==> src/rtl/uart_pkg.sv <==
// uart_pkg
// Shared definitions for the UART receive-side blocks: frame geometry
// constants and the receive FSM state encoding.
package uart_pkg;

    localparam int UART_DATA_BITS    = 8;
    localparam int UART_OVERSAMPLE   = 16;
    localparam int UART_SAMPLE_POINT = 7;

    typedef enum logic [2:0] {
        IDLE,
        START,
        DATA,
        STOP,
        BREAK
    } uart_rx_state_t;

endpackage

==> src/rtl/uart_rx_sync.sv <==
// uart_rx_sync
// Two-flop synchronizer that brings the asynchronous serial line into the
// CLOCK_50 domain. Both flops reset to 1 so that reset looks like an idle line.
//
// Ports:
//   CLOCK_50   in   system clock
//   reset      in   asynchronous, active-low reset
//   rx_serial  in   raw asynchronous serial line
//   rx_s       out  synchronized serial line
module uart_rx_sync (
    input  logic CLOCK_50,
    input  logic reset,
    input  logic rx_serial,
    output logic rx_s
);

    logic rx_meta;

    always_ff @(posedge CLOCK_50 or negedge reset) begin
        if (!reset) begin
            rx_meta <= 1'b1;
            rx_s    <= 1'b1;
        end else begin
            rx_meta <= rx_serial;
            rx_s    <= rx_meta;
        end
    end

endmodule

==> src/rtl/uart_rx_shifter.sv <==
// uart_rx_shifter
// Samples the synchronized serial line at mid-bit on the 16x oversample tick,
// deserializes an 8N1 frame LSB-first, checks start/stop bits and presents the
// byte on a valid/ready interface with framing-error and overrun pulses.
//
// Ports:
//   CLOCK_50   in   system clock, rising edge
//   reset      in   asynchronous, active-low reset
//   tick16     in   one-cycle pulse at OVERSAMPLE x baud rate
//   rx_serial  in   raw serial line, idles high
//   rx_data    out  received byte, stable while rx_valid=1
//   rx_valid   out  byte available, held until accepted
//   rx_ready   in   consumer accepts when rx_valid && rx_ready
//   frame_err  out  one-cycle pulse: stop bit sampled low
//   overrun    out  one-cycle pulse: good frame dropped, previous byte unaccepted
//   busy       out  high whenever the FSM is not idle
module uart_rx_shifter
    import uart_pkg::*;
#(
    parameter int DATA_BITS    = UART_DATA_BITS,
    parameter int OVERSAMPLE   = UART_OVERSAMPLE,
    parameter int SAMPLE_POINT = UART_SAMPLE_POINT
) (
    input  logic                 CLOCK_50,
    input  logic                 reset,
    input  logic                 tick16,
    input  logic                 rx_serial,
    output logic [DATA_BITS-1:0] rx_data,
    output logic                 rx_valid,
    input  logic                 rx_ready,
    output logic                 frame_err,
    output logic                 overrun,
    output logic                 busy
);

    localparam int CNT_W = $clog2(OVERSAMPLE);
    localparam int IDX_W = $clog2(DATA_BITS);

    localparam logic [CNT_W-1:0] SAMPLE_AT = CNT_W'(SAMPLE_POINT);
    localparam logic [CNT_W-1:0] LAST_TICK = CNT_W'(OVERSAMPLE - 1);
    localparam logic [IDX_W-1:0] LAST_BIT  = IDX_W'(DATA_BITS - 1);

    uart_rx_state_t       state, state_next;
    logic [CNT_W-1:0]     sample_cnt, cnt_next;
    logic [IDX_W-1:0]     bit_idx, idx_next;
    logic [DATA_BITS-1:0] shreg, shreg_next;
    logic                 load_byte;
    logic                 ferr_next;
    logic                 ovr_next;
    logic                 rx_s;

    uart_rx_sync u_sync (
        .CLOCK_50  (CLOCK_50),
        .reset     (reset),
        .rx_serial (rx_serial),
        .rx_s      (rx_s)
    );

    assign busy = (state != IDLE);

    // State, counters and the output register. The handshake runs every
    // cycle; a load in the same cycle as an accept wins and keeps rx_valid up.
    always_ff @(posedge CLOCK_50 or negedge reset) begin
        if (!reset) begin
            state      <= IDLE;
            sample_cnt <= '0;
            bit_idx    <= '0;
            shreg      <= '0;
            rx_data    <= '0;
            rx_valid   <= 1'b0;
            frame_err  <= 1'b0;
            overrun    <= 1'b0;
        end else begin
            state      <= state_next;
            sample_cnt <= cnt_next;
            bit_idx    <= idx_next;
            shreg      <= shreg_next;
            frame_err  <= ferr_next;
            overrun    <= ovr_next;
            if (load_byte) begin
                rx_data  <= shreg;
                rx_valid <= 1'b1;
            end else if (rx_valid && rx_ready) begin
                rx_valid <= 1'b0;
            end
        end
    end

    // Next-state logic. Nothing moves unless tick16 is high. The stop bit is
    // judged at mid-bit and the FSM returns to IDLE right away, half a bit
    // early, so it can resync on the very next start edge.
    always_comb begin
        state_next = state;
        cnt_next   = sample_cnt;
        idx_next   = bit_idx;
        shreg_next = shreg;
        load_byte  = 1'b0;
        ferr_next  = 1'b0;
        ovr_next   = 1'b0;

        if (tick16) begin
            if (state != IDLE) begin
                cnt_next = (sample_cnt == LAST_TICK) ? '0 : sample_cnt + 1'b1;
            end

            case (state)
                IDLE: begin
                    if (!rx_s) begin
                        state_next = START;
                        cnt_next   = '0;
                    end
                end

                START: begin
                    // A line back high at mid start bit was only a glitch.
                    if (sample_cnt == SAMPLE_AT && rx_s) begin
                        state_next = IDLE;
                    end else if (sample_cnt == LAST_TICK) begin
                        state_next = DATA;
                        idx_next   = '0;
                    end
                end

                DATA: begin
                    if (sample_cnt == SAMPLE_AT) begin
                        shreg_next = {rx_s, shreg[DATA_BITS-1:1]};
                    end
                    if (sample_cnt == LAST_TICK) begin
                        if (bit_idx == LAST_BIT) begin
                            state_next = STOP;
                        end else begin
                            idx_next = bit_idx + 1'b1;
                        end
                    end
                end

                STOP: begin
                    if (sample_cnt == SAMPLE_AT) begin
                        if (rx_s) begin
                            state_next = IDLE;
                            if (!rx_valid || rx_ready) begin
                                load_byte = 1'b1;
                            end else begin
                                ovr_next = 1'b1;
                            end
                        end else begin
                            state_next = BREAK;
                            ferr_next  = 1'b1;
                        end
                    end
                end

                BREAK: begin
                    // Wait for the line to go high so a held-low line
                    // cannot start a new frame.
                    if (rx_s) begin
                        state_next = IDLE;
                    end
                end

                default: begin
                    state_next = IDLE;
                end
            endcase
        end
    end

endmodule
==> config.mk <==
export PLATFORM = asap7
export DESIGN_NAME = uart_rx_shifter
export DESIGN_NICKNAME = d
export VERILOG_FILES = /design/src/rtl/uart_pkg.sv /design/src/rtl/uart_rx_sync.sv /design/src/rtl/uart_rx_shifter.sv
export SDC_FILE = /design/constraint.sdc
export NUM_CORES = 1
export LEC_CHECK = 0
export BUFFER_PORTS_ARGS = -buffer_cell BUFx2_ASAP7_75t_R
export CORE_ASPECT_RATIO = 0.6
export CORE_UTILIZATION = 58
export CORNER = TC
export DETAILED_ROUTE_END_ITERATION = 10
export GPL_TIMING_DRIVEN = 0
export PLACE_DENSITY = 0.88
export SYNTH_ARGS = -nofsm -noshare
export SYNTH_HDL_FRONTEND = slang
export SYNTH_SLANG_ARGS = --single-unit
==> constraint.sdc <==
# times in ps, capacitances in fF
create_clock -name CLOCK_50 -period 350 [get_ports CLOCK_50]
set_input_delay 17.5 -clock CLOCK_50 [delete_from_list [all_inputs] [get_ports CLOCK_50]]
set_output_delay 17.5 -clock CLOCK_50 [all_outputs]
set_load 3 [all_outputs]
==> asap7_excerpts/config.mk <==
# From asap7/config.mk (excerpt)
# The design's config.mk overrides what is set with ?=.
export DONT_USE_CELLS          = *x1p*_ASAP7* *xp*_ASAP7*
export DONT_USE_CELLS          += SDF* ICG*
export IO_PLACER_H             ?= M4
export IO_PLACER_V             ?= M5
export PLACE_DENSITY ?= 0.60
export MIN_ROUTING_LAYER       ?= M2
export MIN_CLK_ROUTING_LAYER   ?= M4
export MAX_ROUTING_LAYER       ?= M7
==> asap7_excerpts/tech.lef <==
# From asap7/lef/asap7_tech_1x_201209.lef (excerpt)
LAYER M2
  TYPE ROUTING ;
  DIRECTION HORIZONTAL ;
  WIDTH 0.018 ;
  PITCH 0.045 0.036 ;
END M2
LAYER M3
  TYPE ROUTING ;
  DIRECTION VERTICAL ;
  PITCH 0.036 ;
  WIDTH 0.018 ;
END M3
LAYER M4
  TYPE ROUTING ;
  DIRECTION HORIZONTAL ;
  PITCH 0.048 ;
  WIDTH 0.024 ;
END M4
LAYER M5
  TYPE ROUTING ;
  DIRECTION VERTICAL ;
  PITCH 0.048 ;
  WIDTH 0.024 ;
END M5
LAYER M6
  TYPE ROUTING ;
  DIRECTION HORIZONTAL ;
  PITCH 0.064 ;
  WIDTH 0.032 ;
END M6
LAYER M7
  TYPE ROUTING ;
  DIRECTION VERTICAL ;
  PITCH 0.064 ;
  WIDTH 0.032 ;
  TYPE ROUTING ;
  DIRECTION VERTICAL ;
END M7
# From asap7/lef/asap7sc7p5t_28_R_1x_220121a.lef (excerpt)
SITE asap7sc7p5t
  CLASS CORE ;
  SIZE 0.054 BY 0.270 ;
END asap7sc7p5t
==> asap7_excerpts/setRC.tcl <==
# From asap7/setRC.tcl (excerpt)
# kohm/um and fF/um, for estimates until the routed wires are extracted.
set_layer_rc -layer M2 -resistance 4.62311E-02 -capacitance 1.84542E-01
set_layer_rc -layer M3 -resistance 3.63251E-02 -capacitance 1.53955E-01
set_layer_rc -layer M4 -resistance 2.03083E-02 -capacitance 1.89434E-01
set_layer_rc -layer M5 -resistance 1.93005E-02 -capacitance 1.71593E-01
set_layer_rc -layer M6 -resistance 1.18619E-02 -capacitance 1.76146E-01
set_layer_rc -layer M7 -resistance 1.25311E-02 -capacitance 1.47030E-01
set_wire_rc -signal -resistance 3.23151E-02 -capacitance 1.73323E-01
set_wire_rc -clock -resistance 5.13971E-02 -capacitance 1.44549E-01
==> asap7_excerpts/cells.lib <==
/* Parts of the Liberty data used for synthesis and timing (excerpt, values as in the source).
   Cells: for some kinds of gate, the type with the most total area after synthesis of the first
   run. It also covers part of the worst setup path after layout of the first run. Delay tables are
   given for some arcs of that path, cut to the rows and columns near its slews and loads. All files
   have the units and conditions of the first. Other cells, attributes and tables are omitted. */
/* asap7/lib/NLDM/asap7sc7p5t_INVBUF_RVT_TT_nldm_220122.lib.gz */
library (asap7sc7p5t_INVBUF_RVT_TT_nldm_211120) {
  delay_model : table_lookup;
  capacitive_load_unit (1,ff);
  leakage_power_unit : "1pW";
  time_unit : "1ps";
  voltage_unit : "1V";
  nom_temperature : 25;
  nom_voltage : 0.7;
  operating_conditions (PVT_0P7V_25C) {
    process : 1;
    temperature : 25;
    voltage : 0.7;
  }
  lu_table_template (delay_template_7x7_x1) {
    variable_1 : input_net_transition;
    variable_2 : total_output_net_capacitance;
  }
  cell (BUFx12f_ASAP7_75t_R) {
    area : 0.26244;
    pin (Y) {
      direction : output;
      function : "A";
      timing () {
        related_pin : "A";
        timing_sense : positive_unate;
        timing_type : combinational;
        cell_rise (delay_template_7x7_x1) {
          index_1 ("20, 40");
          index_2 ("5.76, 11.52");
          values ( \
            "20.194, 22.7676", \
            "25.062, 27.7024" \
          );
        }
      }
    }
    pin (A) {
      direction : input;
      capacitance : 2.34288;
      rise_capacitance : 2.34288;
      fall_capacitance : 2.34141;
    }
  }
  cell (BUFx6f_ASAP7_75t_R) {
    area : 0.1458;
    pin (Y) {
      direction : output;
      function : "A";
      timing () {
        related_pin : "A";
        timing_sense : positive_unate;
        timing_type : combinational;
        cell_rise (delay_template_7x7_x1) {
          index_1 ("10, 20");
          index_2 ("5.76, 11.52");
          values ( \
            "18.8364, 23.095", \
            "22.1322, 26.3731" \
          );
        }
      }
    }
    pin (A) {
      direction : input;
      capacitance : 1.20287;
      rise_capacitance : 1.20169;
      fall_capacitance : 1.20287;
    }
  }
  cell (INVx4_ASAP7_75t_R) {
    area : 0.08748;
    pin (Y) {
      direction : output;
      function : "!A";
      timing () {
        related_pin : "A";
        timing_sense : negative_unate;
        timing_type : combinational;
        cell_rise (delay_template_7x7_x1) {
          index_1 ("40, 80, 160");
          index_2 ("2.88, 5.76, 11.52");
          values ( \
            "14.9641, 20.2065, 28.0286", \
            "20.1329, 27.3178, 38.2356", \
            "27.1464, 37.1948, 52.3909" \
          );
        }
      }
    }
    pin (A) {
      direction : input;
      capacitance : 2.33645;
      rise_capacitance : 2.3361;
      fall_capacitance : 2.33645;
    }
  }
}
/* asap7/lib/NLDM/asap7sc7p5t_OA_RVT_TT_nldm_211120.lib.gz */
library (asap7sc7p5t_OA_RVT_TT_nldm_211120) {
  lu_table_template (delay_template_7x7_x1) {
    variable_1 : input_net_transition;
    variable_2 : total_output_net_capacitance;
  }
  cell (OA21x2_ASAP7_75t_R) {
    area : 0.10206;
    leakage_power () {
      value : 177.822;
    }
    pin (Y) {
      direction : output;
      function : "(A1 * B) + (A2 * B)";
      timing () {
        related_pin : "A2";
        timing_sense : positive_unate;
        timing_type : combinational;
        cell_rise (delay_template_7x7_x1) {
          index_1 ("10, 20, 40");
          index_2 ("1.44, 2.88");
          values ( \
            "21.9589, 25.6327", \
            "25.0815, 28.7889", \
            "30.4579, 34.2161" \
          );
        }
      }
    }
    pin (A1) {
      direction : input;
      capacitance : 0.554684;
      rise_capacitance : 0.547145;
      fall_capacitance : 0.554684;
    }
    pin (A2) {
      direction : input;
      capacitance : 0.584891;
      rise_capacitance : 0.583924;
      fall_capacitance : 0.584891;
    }
    pin (B) {
      direction : input;
      capacitance : 0.572654;
      rise_capacitance : 0.572654;
      fall_capacitance : 0.565111;
    }
  }
}
/* asap7/lib/NLDM/asap7sc7p5t_SEQ_RVT_TT_nldm_220123.lib */
library (asap7sc7p5t_SEQ_RVT_TT_nldm_220123) {
  lu_table_template (delay_template_7x7) {
    variable_1 : input_net_transition;
    variable_2 : total_output_net_capacitance;
  }
  cell (DFFASRHQNx1_ASAP7_75t_R) {
    area : 0.37908;
    leakage_power () {
      value : 288.555;
    }
    pin (QN) {
      direction : output;
      function : "IQN";
      timing () {
        related_pin : "CLK";
        timing_sense : non_unate;
        timing_type : rising_edge;
        cell_fall (delay_template_7x7) {
          index_1 ("20, 40");
          index_2 ("5.76, 11.52, 23.04");
          values ( \
            "85.7377, 107.359, 146.133", \
            "91.4094, 113.046, 151.79" \
          );
        }
      }
    }
    pin (CLK) {
      direction : input;
      capacitance : 0.462899;
      rise_capacitance : 0.462899;
      fall_capacitance : 0.461096;
    }
    pin (D) {
      direction : input;
      capacitance : 0.561679;
      rise_capacitance : 0.561679;
      fall_capacitance : 0.558755;
    }
    pin (RESETN) {
      direction : input;
      capacitance : 0.73979;
      rise_capacitance : 0.73979;
      fall_capacitance : 0.737324;
    }
    pin (SETN) {
      direction : input;
      capacitance : 1.07945;
      rise_capacitance : 1.07724;
      fall_capacitance : 1.07945;
    }
    ff (IQN,IQNN) {
      clear : "!SETN";
      clocked_on : "CLK";
      next_state : "!D";
      preset : "!RESETN";
    }
  }
}
/* asap7/lib/NLDM/asap7sc7p5t_SIMPLE_RVT_TT_nldm_211120.lib.gz */
library (asap7sc7p5t_SIMPLE_RVT_TT_nldm_211120) {
  lu_table_template (delay_template_7x7_x1) {
    variable_1 : input_net_transition;
    variable_2 : total_output_net_capacitance;
  }
  cell (AND3x1_ASAP7_75t_R) {
    area : 0.08748;
    leakage_power () {
      value : 100.76;
    }
    pin (Y) {
      direction : output;
      function : "(A * B * C)";
    }
    pin (A) {
      direction : input;
      capacitance : 0.589755;
      rise_capacitance : 0.589102;
      fall_capacitance : 0.589755;
    }
    pin (B) {
      direction : input;
      capacitance : 0.553015;
      rise_capacitance : 0.553015;
      fall_capacitance : 0.541101;
    }
    pin (C) {
      direction : input;
      capacitance : 0.55229;
      rise_capacitance : 0.55229;
      fall_capacitance : 0.539277;
    }
  }
  cell (AND3x2_ASAP7_75t_R) {
    area : 0.10206;
    pin (Y) {
      direction : output;
      function : "(A * B * C)";
      timing () {
        related_pin : "C";
        timing_sense : positive_unate;
        timing_type : combinational;
        cell_rise (delay_template_7x7_x1) {
          index_1 ("20, 40");
          index_2 ("1.44, 2.88, 5.76");
          values ( \
            "31.2282, 35.4503, 42.4822", \
            "34.4081, 38.6783, 45.7225" \
          );
        }
      }
    }
    pin (A) {
      direction : input;
      capacitance : 0.590458;
      rise_capacitance : 0.589166;
      fall_capacitance : 0.590458;
    }
    pin (B) {
      direction : input;
      capacitance : 0.550805;
      rise_capacitance : 0.550805;
      fall_capacitance : 0.539369;
    }
    pin (C) {
      direction : input;
      capacitance : 0.584114;
      rise_capacitance : 0.584114;
      fall_capacitance : 0.571866;
    }
  }
  cell (AND4x1_ASAP7_75t_R) {
    area : 0.10206;
    pin (Y) {
      direction : output;
      function : "(A * B * C * D)";
      timing () {
        related_pin : "B";
        timing_sense : positive_unate;
        timing_type : combinational;
        cell_rise (delay_template_7x7_x1) {
          index_1 ("10, 20, 40");
          index_2 ("0.72, 1.44");
          values ( \
            "29.0644, 33.2194", \
            "31.2459, 35.3909", \
            "35.6354, 39.8292" \
          );
        }
      }
    }
    pin (A) {
      direction : input;
      capacitance : 0.59462;
      rise_capacitance : 0.593463;
      fall_capacitance : 0.59462;
    }
    pin (B) {
      direction : input;
      capacitance : 0.552521;
      rise_capacitance : 0.552521;
      fall_capacitance : 0.541169;
    }
    pin (C) {
      direction : input;
      capacitance : 0.549304;
      rise_capacitance : 0.549304;
      fall_capacitance : 0.53609;
    }
    pin (D) {
      direction : input;
      capacitance : 0.567779;
      rise_capacitance : 0.567779;
      fall_capacitance : 0.554802;
    }
  }
}
**Word-level counts from Yosys, hierarchy flattened**

Cells that the tools add are included.

- Register bits after elaboration: 31
- Output and inout bits: 12
- Logic and storage cells: 73

- Add/subtract/negate cells: 2
- Equality and inequality tests: 16
- Mux-type cells: 34
- Reduce and logical (&&, ||, !) cells: 11

Operator list:

| operator | count |
|---|---|
| $mux W3 | 12 |
| $mux W1 | 16 |
| $mux W4 | 4 |
| $pmux W3 S5 | 1 |
| $ne A2 B2 Y1 const B | 7 |
| $reduce_and A7 Y1 | 1 |
| $eq A3 B2 Y1 const B | 2 |
| $eq A3 B3 Y1 const B | 2 |
| $pmux W3 S2 | 1 |
| $reduce_and A6 Y1 | 1 |
| $add A4 B1 Y4 const B | 1 |
| $eq A4 B3 Y1 const B | 1 |
| $eq A4 B4 Y1 const B | 1 |
| $reduce_bool A2 Y1 | 2 |
| $add A3 B1 Y3 const B | 1 |
| $eq A3 B1 Y1 const B | 1 |
| $logic_not A3 Y1 | 1 |
| $ne A3 B3 Y1 const B | 1 |
| $reduce_and A3 Y1 | 1 |
| $reduce_bool A3 Y1 | 1 |
| $logic_and A1 B1 Y1 | 2 |
| $ne A2 B1 Y1 const B | 1 |
| $logic_not A1 Y1 | 1 |
| $logic_or A1 B1 Y1 | 1 |

**Depth between registers and ports, before layout**

Gate-level depths: netlist of the first run.

- Depth in word-level cells: 8
- Gate-level depth with buffers: 7
- Gate-level depth less buffers: 5

**By module**

Synthesis of the first run repeated with hierarchy kept, for this count alone.

- Cells, all modules: 158
- Area total of the unflattened synthesis: 23.488 sq um

Modules (own cells, without submodules):

| module | times used | cells each | area each (sq um) | sequential area each (sq um) |
|---|---|---|---|---|
| uart_rx_shifter | 1 | 153 | 22.541 | 10.993 |
| uart_rx_sync | 1 | 5 | 0.948 | 0.758 |

**Worst setup path after synthesis of the first run**

No wires, ideal clock.

- Path type: register -> register
- From: register state[1]
- To: register rx_data[0]
- Setup time: 18.9 ps
- Arrival time: 237.0 ps
- Data required time: 331.1 ps
- Setup slack: 94.2 ps
- Stages on the path, launching flop included: 7
- Buffers on the path: 2
- Cell sequence: DFFASRHQNx1 -> INVx4 -> AND3x2 -> AND4x1 -> BUFx6f -> BUFx12f -> OA21x2

- Longest elaborated chain between the ends: 3

Ends and longest elaborated chain:

| item | line | text |
|---|---|---|
| from (decl) | uart_rx_shifter.sv:43 | `uart_rx_state_t state, state_next;` |
| from (signal assigned) | uart_rx_shifter.sv:74 | `state <= state_next;` |
| $eq A3 B2 Y1 | uart_rx_shifter.sv:106 | `case (state)` |
| $mux W1 | uart_rx_shifter.sv:106 |  |
| $mux W1 | uart_rx_shifter.sv:101 | `if (tick16) begin` |
| to (signal assigned) | uart_rx_shifter.sv:81 | `rx_data <= shreg;` |
| to (decl) | uart_rx_shifter.sv:28 | `output logic [DATA_BITS-1:0] rx_data,` |

Every way passes these cells.
A chain may end at the register's enable or synchronous reset.

**Worst setup path after layout of the first run**

- From: register state[1]
- To: register rx_data[4]

The elaborated chain is that of the path after synthesis.

**The excerpt's cells in the synthesized netlist of the first run**

Cells by type:

| library cell | count | total area (sq um) |
|---|---|---|
| DFFASRHQNx1 | 31 | 11.751 |
| OA21x2 | 13 | 1.327 |
| AND3x1 | 14 | 1.225 |
| AND4x1 | 4 | 0.408 |
| BUFx12f | 1 | 0.262 |
| BUFx6f | 1 | 0.146 |
| AND3x2 | 1 | 0.102 |
| INVx4 | 1 | 0.087 |
| other types (22) | 85 | 7.567 |
| total | 151 | 22.876 |

**Cell delays on the worst setup path of the routed design of the first run**

Extracted parasitics: loads include the wires, and delays are computed at the effective capacitance, not at the whole load.

- Path type: register -> register
- Launch clock arrival: 50.1 ps

Arcs:

| library cell | arc | edge in and out | wire delay to the input (ps) | input transition (ps) | fanout | output load (fF) | cell delay (ps) | output arrival (ps) |
|---|---|---|---|---|---|---|---|---|
| DFFASRHQNx1 | CLK to QN | rise to fall | 0.0 | 28.8 | 5 | 7.39 | 93.6 | 143.7 |
| INVx4 | A to Y | fall to rise | 1.6 | 70.3 | 6 | 4.99 | 23.5 | 168.9 |
| AND3x2 | C to Y | rise to rise | 0.4 | 28.9 | 5 | 4.35 | 40.3 | 209.5 |
| AND4x1 | B to Y | rise to rise | 0.4 | 28.5 | 1 | 1.27 | 36.2 | 246.1 |
| BUFx6f | A to Y | rise to rise | 0.1 | 19.8 | 7 | 9.62 | 24.2 | 270.5 |
| BUFx12f | A to Y | rise to rise | 1.5 | 20.1 | 10 | 8.35 | 20.8 | 292.7 |
| OA21x2 | A2 to Y | rise to rise | 1.7 | 13.3 | 1 | 0.80 | 21.3 | 315.8 |

- Arrival time: 315.9 ps
- Data required time: 382.7 ps
- Setup slack: 66.8 ps

==> results.sh, run 1 <==
export IMPL_status="completed"
export IMPL_fin_nets=215
export IMPL_yosysWarnings=1
export IMPL_wl_m2_um=139
export IMPL_crit_type="register to register"
export IMPL_whs_path_depth=4
export IMPL_cp_arrival_ps=316
export IMPL_synthCells=151
export IMPL_io_buffers=16
export IMPL_relSlewSlack_pct=58.5
export IMPL_hp_class="input port to register"
export IMPL_clock_latency_ps=50
export IMPL_cts_setup_buffers=0
export IMPL_die_area_um2=69.4
export IMPL_syn_to_final_growth_pct=20.2
export IMPL_fp_row_count=17
export IMPL_grt_max_degree=32
export IMPL_vias=1544
export IMPL_slowest_stage="DFFASRHQNx1"
export IMPL_reg2reg_slack_ps=67
export IMPL_setup_ws_ps=66.8
export IMPL_grt_pass1_vias=1378
export IMPL_drv_cap=0
export IMPL_leakage_nw=19.6
export IMPL_gp_congestion=0.512
export IMPL_initial_utilization_pct=61.9
export IMPL_die_width_um=10.1
export IMPL_crit_chain="INVx4 -> AND3x2 -> AND4x1 -> BUFx6f -> BUFx12f -> OA21x2"
export IMPL_hold_viol=0
export IMPL_drc_errors=0
export IMPL_cts_tree="built"
export IMPL_fmax_mhz=3530
export IMPL_routed_wirelength_um=377
export IMPL_r2r_cells=6
export IMPL_reg2reg_to="rx_data[4]"
export IMPL_final_cell_mix="BUFx2, DFFASRHQNx1, TIEHIx1"
export IMPL_cts_hold_buf=5
export IMPL_route_m3_wl_um=178
export IMPL_skew_ps=4.62
export IMPL_slowest_delay_ps=94
export IMPL_slew_violations=0
export IMPL_ir_worst_vdd_mv=4.77
export IMPL_tightest_slew_ps=133
export IMPL_wl_per_cell_um=1.54
export IMPL_drtAntennaViolNets=0
export IMPL_fin_util_pct=74.5
export IMPL_finalSetupViolations=0
export IMPL_pre_cts_slack_ps=79.2
export IMPL_synth_area_per_cell_um2=0.151
export IMPL_cp_end_kind="register"
export IMPL_dr_pass1_iters=2
export IMPL_via_per_inst=6.30
export IMPL_synth_distinct_cells=30
export IMPL_drtIter0Drc=21
export IMPL_wl_m4_um=49
export IMPL_dp_cells=231
export IMPL_rr_startpoint="state[1]"
export IMPL_fin_cells=245
export IMPL_core_um2=36.9
export IMPL_nFillCells=192
export IMPL_cts_inserted_buffers=5
export IMPL_seq_area_frac_synth_pct=51.4
export IMPL_syn_area_um2=22.9
export IMPL_grt_first_pass_wirelength_um=627
export IMPL_clk_path_buf_depth=2
export IMPL_crit_path_start="state[1]"
export IMPL_cts_resized=0
export IMPL_grt_setup_unrepaired="false"
export IMPL_fin_crit_ps=283
export IMPL_pin_count=17
export IMPL_overflow=0
export IMPL_power_density_mw_per_mm2=14200
export IMPL_cp_max_fo=10
export IMPL_drive_above_1_share_pct=26.1
export IMPL_holdPathEnd="rx_valid"
export IMPL_cts_sinks=31
export IMPL_antennaDiodeCount=0
export IMPL_setup_tns_ps=0
export IMPL_hp_start="rx_ready"
export IMPL_period_share_pct=80.9
export IMPL_required_ps=383
export IMPL_cts_max_level=2
export IMPL_clk_transition_reported_paths_ps=29
export IMPL_grt_use_total_pct=7.05
export IMPL_start_kind="register"
export IMPL_clock_root_buffer="BUFx2"
export IMPL_die_height_um=6.86
export IMPL_hpwl_um=284
export IMPL_ys_ff_latch=31
-- power by group --
group	internal (mW)	total, mW	switching [mW]
Combinational	0.0734	0.167	0.0934
Sequential	0.121	0.156	0.0350
Clock	0.0319	0.0663	0.0344
Total	0.227	0.390	0.163
-- cells in the mapped netlist --
| library cell | n | share of area [%] |
|---|---|---|
| DFFASRHQNx1 | 31 | 51 |
| NOR2x1 | 5 | 1.9 |
| INVx4 | 1 | 0.38 |
| BUFx2 | 2 | 0.64 |
| NAND3x1 | 2 | 1.4 |
| AND2x4 | 1 | 0.64 |
| BUFx6f | 1 | 0.64 |
| AO22x1 | 1 | 0.57 |
| AO21x1 | 9 | 3.4 |
| OA21x2 | 13 | 5.8 |
| NAND2x1 | 13 | 5.0 |
| AOI211x1 | 2 | 1.5 |
| AND3x2 | 1 | 0.45 |
| INVx1 | 24 | 4.6 |
| NAND2x2 | 1 | 0.64 |
| AND5x1 | 2 | 1.0 |
| OAI21x1 | 2 | 1.0 |
| OR5x1 | 1 | 0.51 |
| AO221x1 | 1 | 0.64 |
| OR4x1 | 1 | 0.45 |
| OAI22x1 | 1 | 0.64 |
| OR3x1 | 2 | 0.76 |
| BUFx12f | 1 | 1.1 |
| NOR3x2 | 1 | 1.3 |
| AND3x1 | 14 | 5.4 |
| AND2x2 | 1 | 0.38 |
| AND4x1 | 4 | 1.8 |
| OR2x2 | 2 | 0.76 |
| TIEHIx1 | 1 | 0.19 |
| AOI21x1 | 10 | 5.1 |
-- registers in the layout (all words and copies together) (netlist names) --
register,cells
bit_idx,3
frame_err,1
overrun,1
rx_data,8
rx_valid,1
sample_cnt,4
shreg,8
state,3
u_sync.rx_meta,1
u_sync.rx_s,1
-- how the worst max path moves through the flow --
stage / to / depth (start not counted)
final: rx_data[4] / 6
after detailed placement: rx_data[4] / 6
after floorplan: rx_data[0] / 6
after global routing: rx_data[4] / 6
after CTS: rx_data[4] / 6
after global placement: rx_data[6] / 6
-- routing by layer --
metal / vias up / share of wire (%) / GRT usage, %
M7: - / 0 / 0
M6: 0 / 0 / 0
M5: 0 / 2.9 / 2.38
M4: 16 / 13 / 2.85
M3: 117 / 47 / 12.9
M2: 819 / 37 / 16.7
M1: 592 / - / -
-- layout make-up --
| cell class | instances | area (um^2) | share of cell area, % |
|---|---|---|---|
| buffer | 4 | 0.554 | 2.01 |
| multi-input combinational | 90 | 9.39 | 34.1 |
| tie | 31 | 1.36 | 4.93 |
| sequential | 31 | 11.8 | 42.7 |
| tap | 34 | 0.991 | 3.61 |
| timing repair buffer | 22 | 1.60 | 5.83 |
| clock buffer | 8 | 0.714 | 2.60 |
| inverter | 25 | 1.14 | 4.14 |
-- kinds of logic (layout without fill, tap and decap cells) --
logic type,count (synthesis),after routing,synth area share (%)
and+or+nand+nor,51,51,22.3
AOI/OAI and AO/OA,39,39,18.7
other,1,31,0.191
DFF,31,31,51.4
buffers and inverters,29,59,7.39
-- stage by stage --
| step | power, mW | cell area [um^2] | hold slack (ps) |
|---|---|---|---|
| 3_3_place_gp | 0.317 | 26.3 | 22.9 |
| 5_1_grt | 0.401 | 27.5 | 4.56 |
| 6_report | 0.390 | 27.5 | 5.60 |
| 3_5_place_dp | 0.323 | 26.3 | 23.0 |
| 2_1_floorplan | 0.295 | 24.2 | -9.17 |
| 4_1_cts | 0.388 | 27.4 | 1.80 |
-- critical path: cells and delay by family, from the launching register on --
kind,cells,cell delay [ps]
AO/OA/AOI/OAI,1,21
flip-flops,1,94
buffers and inverters,3,69
AND/OR/NAND/NOR,2,77
Note: power is estimated with default switching activity, not from simulation.
==> inputs of run 2 (changes only) <==
--- a/config.mk
+++ b/config.mk
@@ -5,13 +5,14 @@
 export SDC_FILE = /design/constraint.sdc
 export NUM_CORES = 1
 export LEC_CHECK = 0
+export ABC_AREA = 1
 export BUFFER_PORTS_ARGS = -buffer_cell BUFx2_ASAP7_75t_R
 export CORE_ASPECT_RATIO = 0.6
-export CORE_UTILIZATION = 58
+export CORE_UTILIZATION = 59
 export CORNER = TC
 export DETAILED_ROUTE_END_ITERATION = 10
 export GPL_TIMING_DRIVEN = 0
-export PLACE_DENSITY = 0.88
+export PLACE_DENSITY = 0.89
 export SYNTH_ARGS = -nofsm -noshare
 export SYNTH_HDL_FRONTEND = slang
 export SYNTH_SLANG_ARGS = --single-unit
==> constraint.sdc (replaced) <==
# times in ps, capacitances in fF
create_clock -name CLOCK_50 -period 270 [get_ports CLOCK_50]
set_input_delay 13.5 -clock CLOCK_50 [delete_from_list [all_inputs] [get_ports CLOCK_50]]
set_output_delay 13.5 -clock CLOCK_50 [all_outputs]
set_load 3 [all_outputs]
==> results.sh, run 2 <==
export IMPL_overflow=0
export IMPL_dr_pass1_iters=2
export IMPL_final_cell_mix="INVx1, DFFASRHQNx1, TIEHIx1"
export IMPL_core_um2=40.9
export IMPL_ir_worst_vdd_mv=6.71
export IMPL_finalSetupViolations=0
export IMPL_hp_class="input port to register"
export IMPL_cp_arrival_ps=292
export IMPL_fin_cells=284
export IMPL_synth_distinct_cells=29
export IMPL_reg2reg_slack_ps=10
export IMPL_pin_count=17
export IMPL_crit_chain="NOR3x1 -> AND3x1 -> AND2x4 -> BUFx4f -> AO21x1"
export IMPL_drtAntennaViolNets=0
export IMPL_period_share_pct=96.2
export IMPL_crit_path_start="sample_cnt[1]"
export IMPL_fp_row_count=18
export IMPL_drv_cap=0
export IMPL_fin_crit_ps=260
export IMPL_grt_pass1_vias=1510
export IMPL_setup_tns_ps=0
export IMPL_die_area_um2=74.1
export IMPL_start_kind="register"
export IMPL_grt_setup_unrepaired="false"
export IMPL_seq_area_frac_synth_pct=46.3
export IMPL_routed_wirelength_um=406
export IMPL_required_ps=302
export IMPL_via_per_inst=5.95
export IMPL_cp_num_buf_inv=1
export IMPL_tightest_slew_ps=121
export IMPL_leakage_nw=20.3
export IMPL_ys_ff_latch=31
export IMPL_cts_resized=0
export IMPL_wl_per_cell_um=1.43
export IMPL_yosysWarnings=1
export IMPL_p_int_uw=413
export IMPL_hold_viol=0
export IMPL_fin_nets=252
export IMPL_relSlewSlack_pct=62.1
export IMPL_io_buffers=15
export IMPL_synth_common_cells="DFFASRHQNx1, INVx1, NAND2x1"
export IMPL_cp_max_fo=10
export IMPL_initial_utilization_pct=61.9
export IMPL_drive_above_1_share_pct=25.0
export IMPL_clock_power_share_pct=12.9
export IMPL_grt_first_pass_wirelength_um=682
export IMPL_cp_endpoint="shreg[6]"
export IMPL_power_frac_comb_pct=51.9
export IMPL_die_height_um=7.08
export IMPL_clock_root_buffer="BUFx2"
export IMPL_synthCells=186
export IMPL_path_delay_family="simple AND/OR/NAND/NOR gates"
export IMPL_finalInstanceArea_um2=30.4
export IMPL_sw_frac_of_total_pct=42.6
export IMPL_status="completed"
export IMPL_die_width_um=10.5
export IMPL_synth_area_per_cell_um2=0.136
export IMPL_place_area_um2=28.8
export IMPL_cp_end_kind="register"
export IMPL_crit_type="register to register"
export IMPL_vias=1689
export IMPL_grt_use_total_pct=7.28
export IMPL_gp_congestion=0.526
export IMPL_dp_cells=267
export IMPL_clk_transition_reported_paths_ps=30
export IMPL_whs_ps=2.94
export IMPL_antennaDiodeCount=0
export IMPL_hpwl_um=300
export IMPL_power_density_mw_per_mm2=23600
export IMPL_synth_top_area_share_pct=46.3
export IMPL_slew_violations=0
export IMPL_clock_latency_ps=50
export IMPL_seqPwrFrac_pct=35.2
export IMPL_top_regs="rx_data x8, shreg x8, sample_cnt x4"
export IMPL_grt_max_degree=27
export IMPL_synth_top_area_cell="DFFASRHQNx1"
export IMPL_cts_tree="built"
export IMPL_cts_inserted_buffers=5
export IMPL_cts_max_level=2
export IMPL_path_depth=5
export IMPL_cts_sinks=31
export IMPL_syn_to_final_growth_pct=19.9
export IMPL_slowest_stage="DFFASRHQNx1"
export IMPL_reg2reg_to="shreg[6]"
export IMPL_yosys_top_cells_area="DFFASRHQNx1, NAND2x1, AO21x1, INVx1, NOR2x1"
export IMPL_syn_area_um2=25.4
export IMPL_p_sw_uw=306
export IMPL_fmax_mhz=3850
export IMPL_drtIter0Drc=46
export IMPL_totalPowerFinal_uw=719
export IMPL_r2r_cells=5
export IMPL_clk_path_buf_depth=2
export IMPL_synthArstFlopShare_pct=100
export IMPL_drc_errors=0
export IMPL_skew_ps=4.28
export IMPL_rr_startpoint="sample_cnt[1]"
export IMPL_synth_main_ff_cell="DFFASRHQNx1"
export IMPL_slowest_delay_ps=82
==> run 2: cell count changes after synthesis, moves of 5 or more <==
cell and change:
AND3x1 -11, INVx2 +5, OR3x1 +10, AOI21x1 -8
AO21x1 +13, NAND2x1 +15, NOR2x1 +7, INVx1 +7
OA21x2 -8
==> run 2: logic make-up (layout without fill, tap and decap cells) <==
kind of cell | after synthesis | count (layout) | share of synthesized area [%]
AO/OA/AOI/OAI | 37 | 37 | 14.4
XOR/XNOR | 1 | 1 | 0.633
buffers and inverters | 42 | 74 | 9.09
flip-flops | 31 | 31 | 46.3
other | 1 | 31 | 0.173
AND/OR/NAND/NOR | 74 | 74 | 29.3
==> run 2: per-stage QoR <==
| stage | worst slack, ps | util, % |
|---|---|---|
| after CTS | 5.17 | 73.9 |
| after floorplan | 15.1 | - |
| after global routing | 3.19 | 74.3 |
| after global placement | -1.80 | 70.4 |
| after detailed placement | -4.98 | 70.4 |
| final | 10.3 | 74.3 |
==> run 2: what timing repair did <==
item / in CTS / in global routing
hold buffers: 7 / 0
setup buffers: 1 / 1
pin swaps: 0 / 0
setup endpoints to repair: 6 / 7
hold endpoints to repair: 31 / 0
==> run 2: how the worst min path moves through the flow <==
stage               startpoint             end  slack, ps  cells after the start
floorplan                reset  u_sync.rx_meta        -13                      0
global placement     rx_serial  u_sync.rx_meta         19                      1
detailed placement   rx_serial  u_sync.rx_meta         19                      1
CTS                   rx_ready         overrun          3                      5
global route          rx_ready         overrun          2                      5
finish                rx_ready         overrun          3                      5
==> run 2: layer usage <==
metal	track usage (%)	wire length [um]	vias up
M2	19.2	176	918
M1	-	-	668
M7	0	0	-
M6	0	0	0
M4	2.99	50	8
M5	1.65	6	0
M3	12.2	173	95
==> run 2: layout make-up <==
cell class                      count  area [um^2]
Clock buffer                        8        0.787
Tap cell                           36         1.05
Inverter                           37         1.74
Fill cell                         223         10.5
Tie cell                           31         1.36
Buffer                              5        0.569
Sequential cell                    31         11.8
Timing Repair Buffer               24         1.90
Multi-Input combinational cell    112         11.3
==> run 2: worst register-to-register path, delay by kind of cell (launching register included) <==
kind / cells / stage delay, ps
AO/OA/AOI/OAI: 1 / 24
buffers and inverters: 1 / 28
flip-flops: 1 / 82
AND/OR/NAND/NOR: 3 / 108
==> run 2: power groups by stage <==
stage                     combinational [mW]  sequential [mW]  clock (mW)
after floorplan                        0.306            0.258           0
after global routing                   0.390            0.256      0.0973
after global placement                 0.346            0.264           0
after CTS                              0.366            0.256      0.0928
after detailed placement               0.351            0.266           0
final                                  0.373            0.253      0.0926
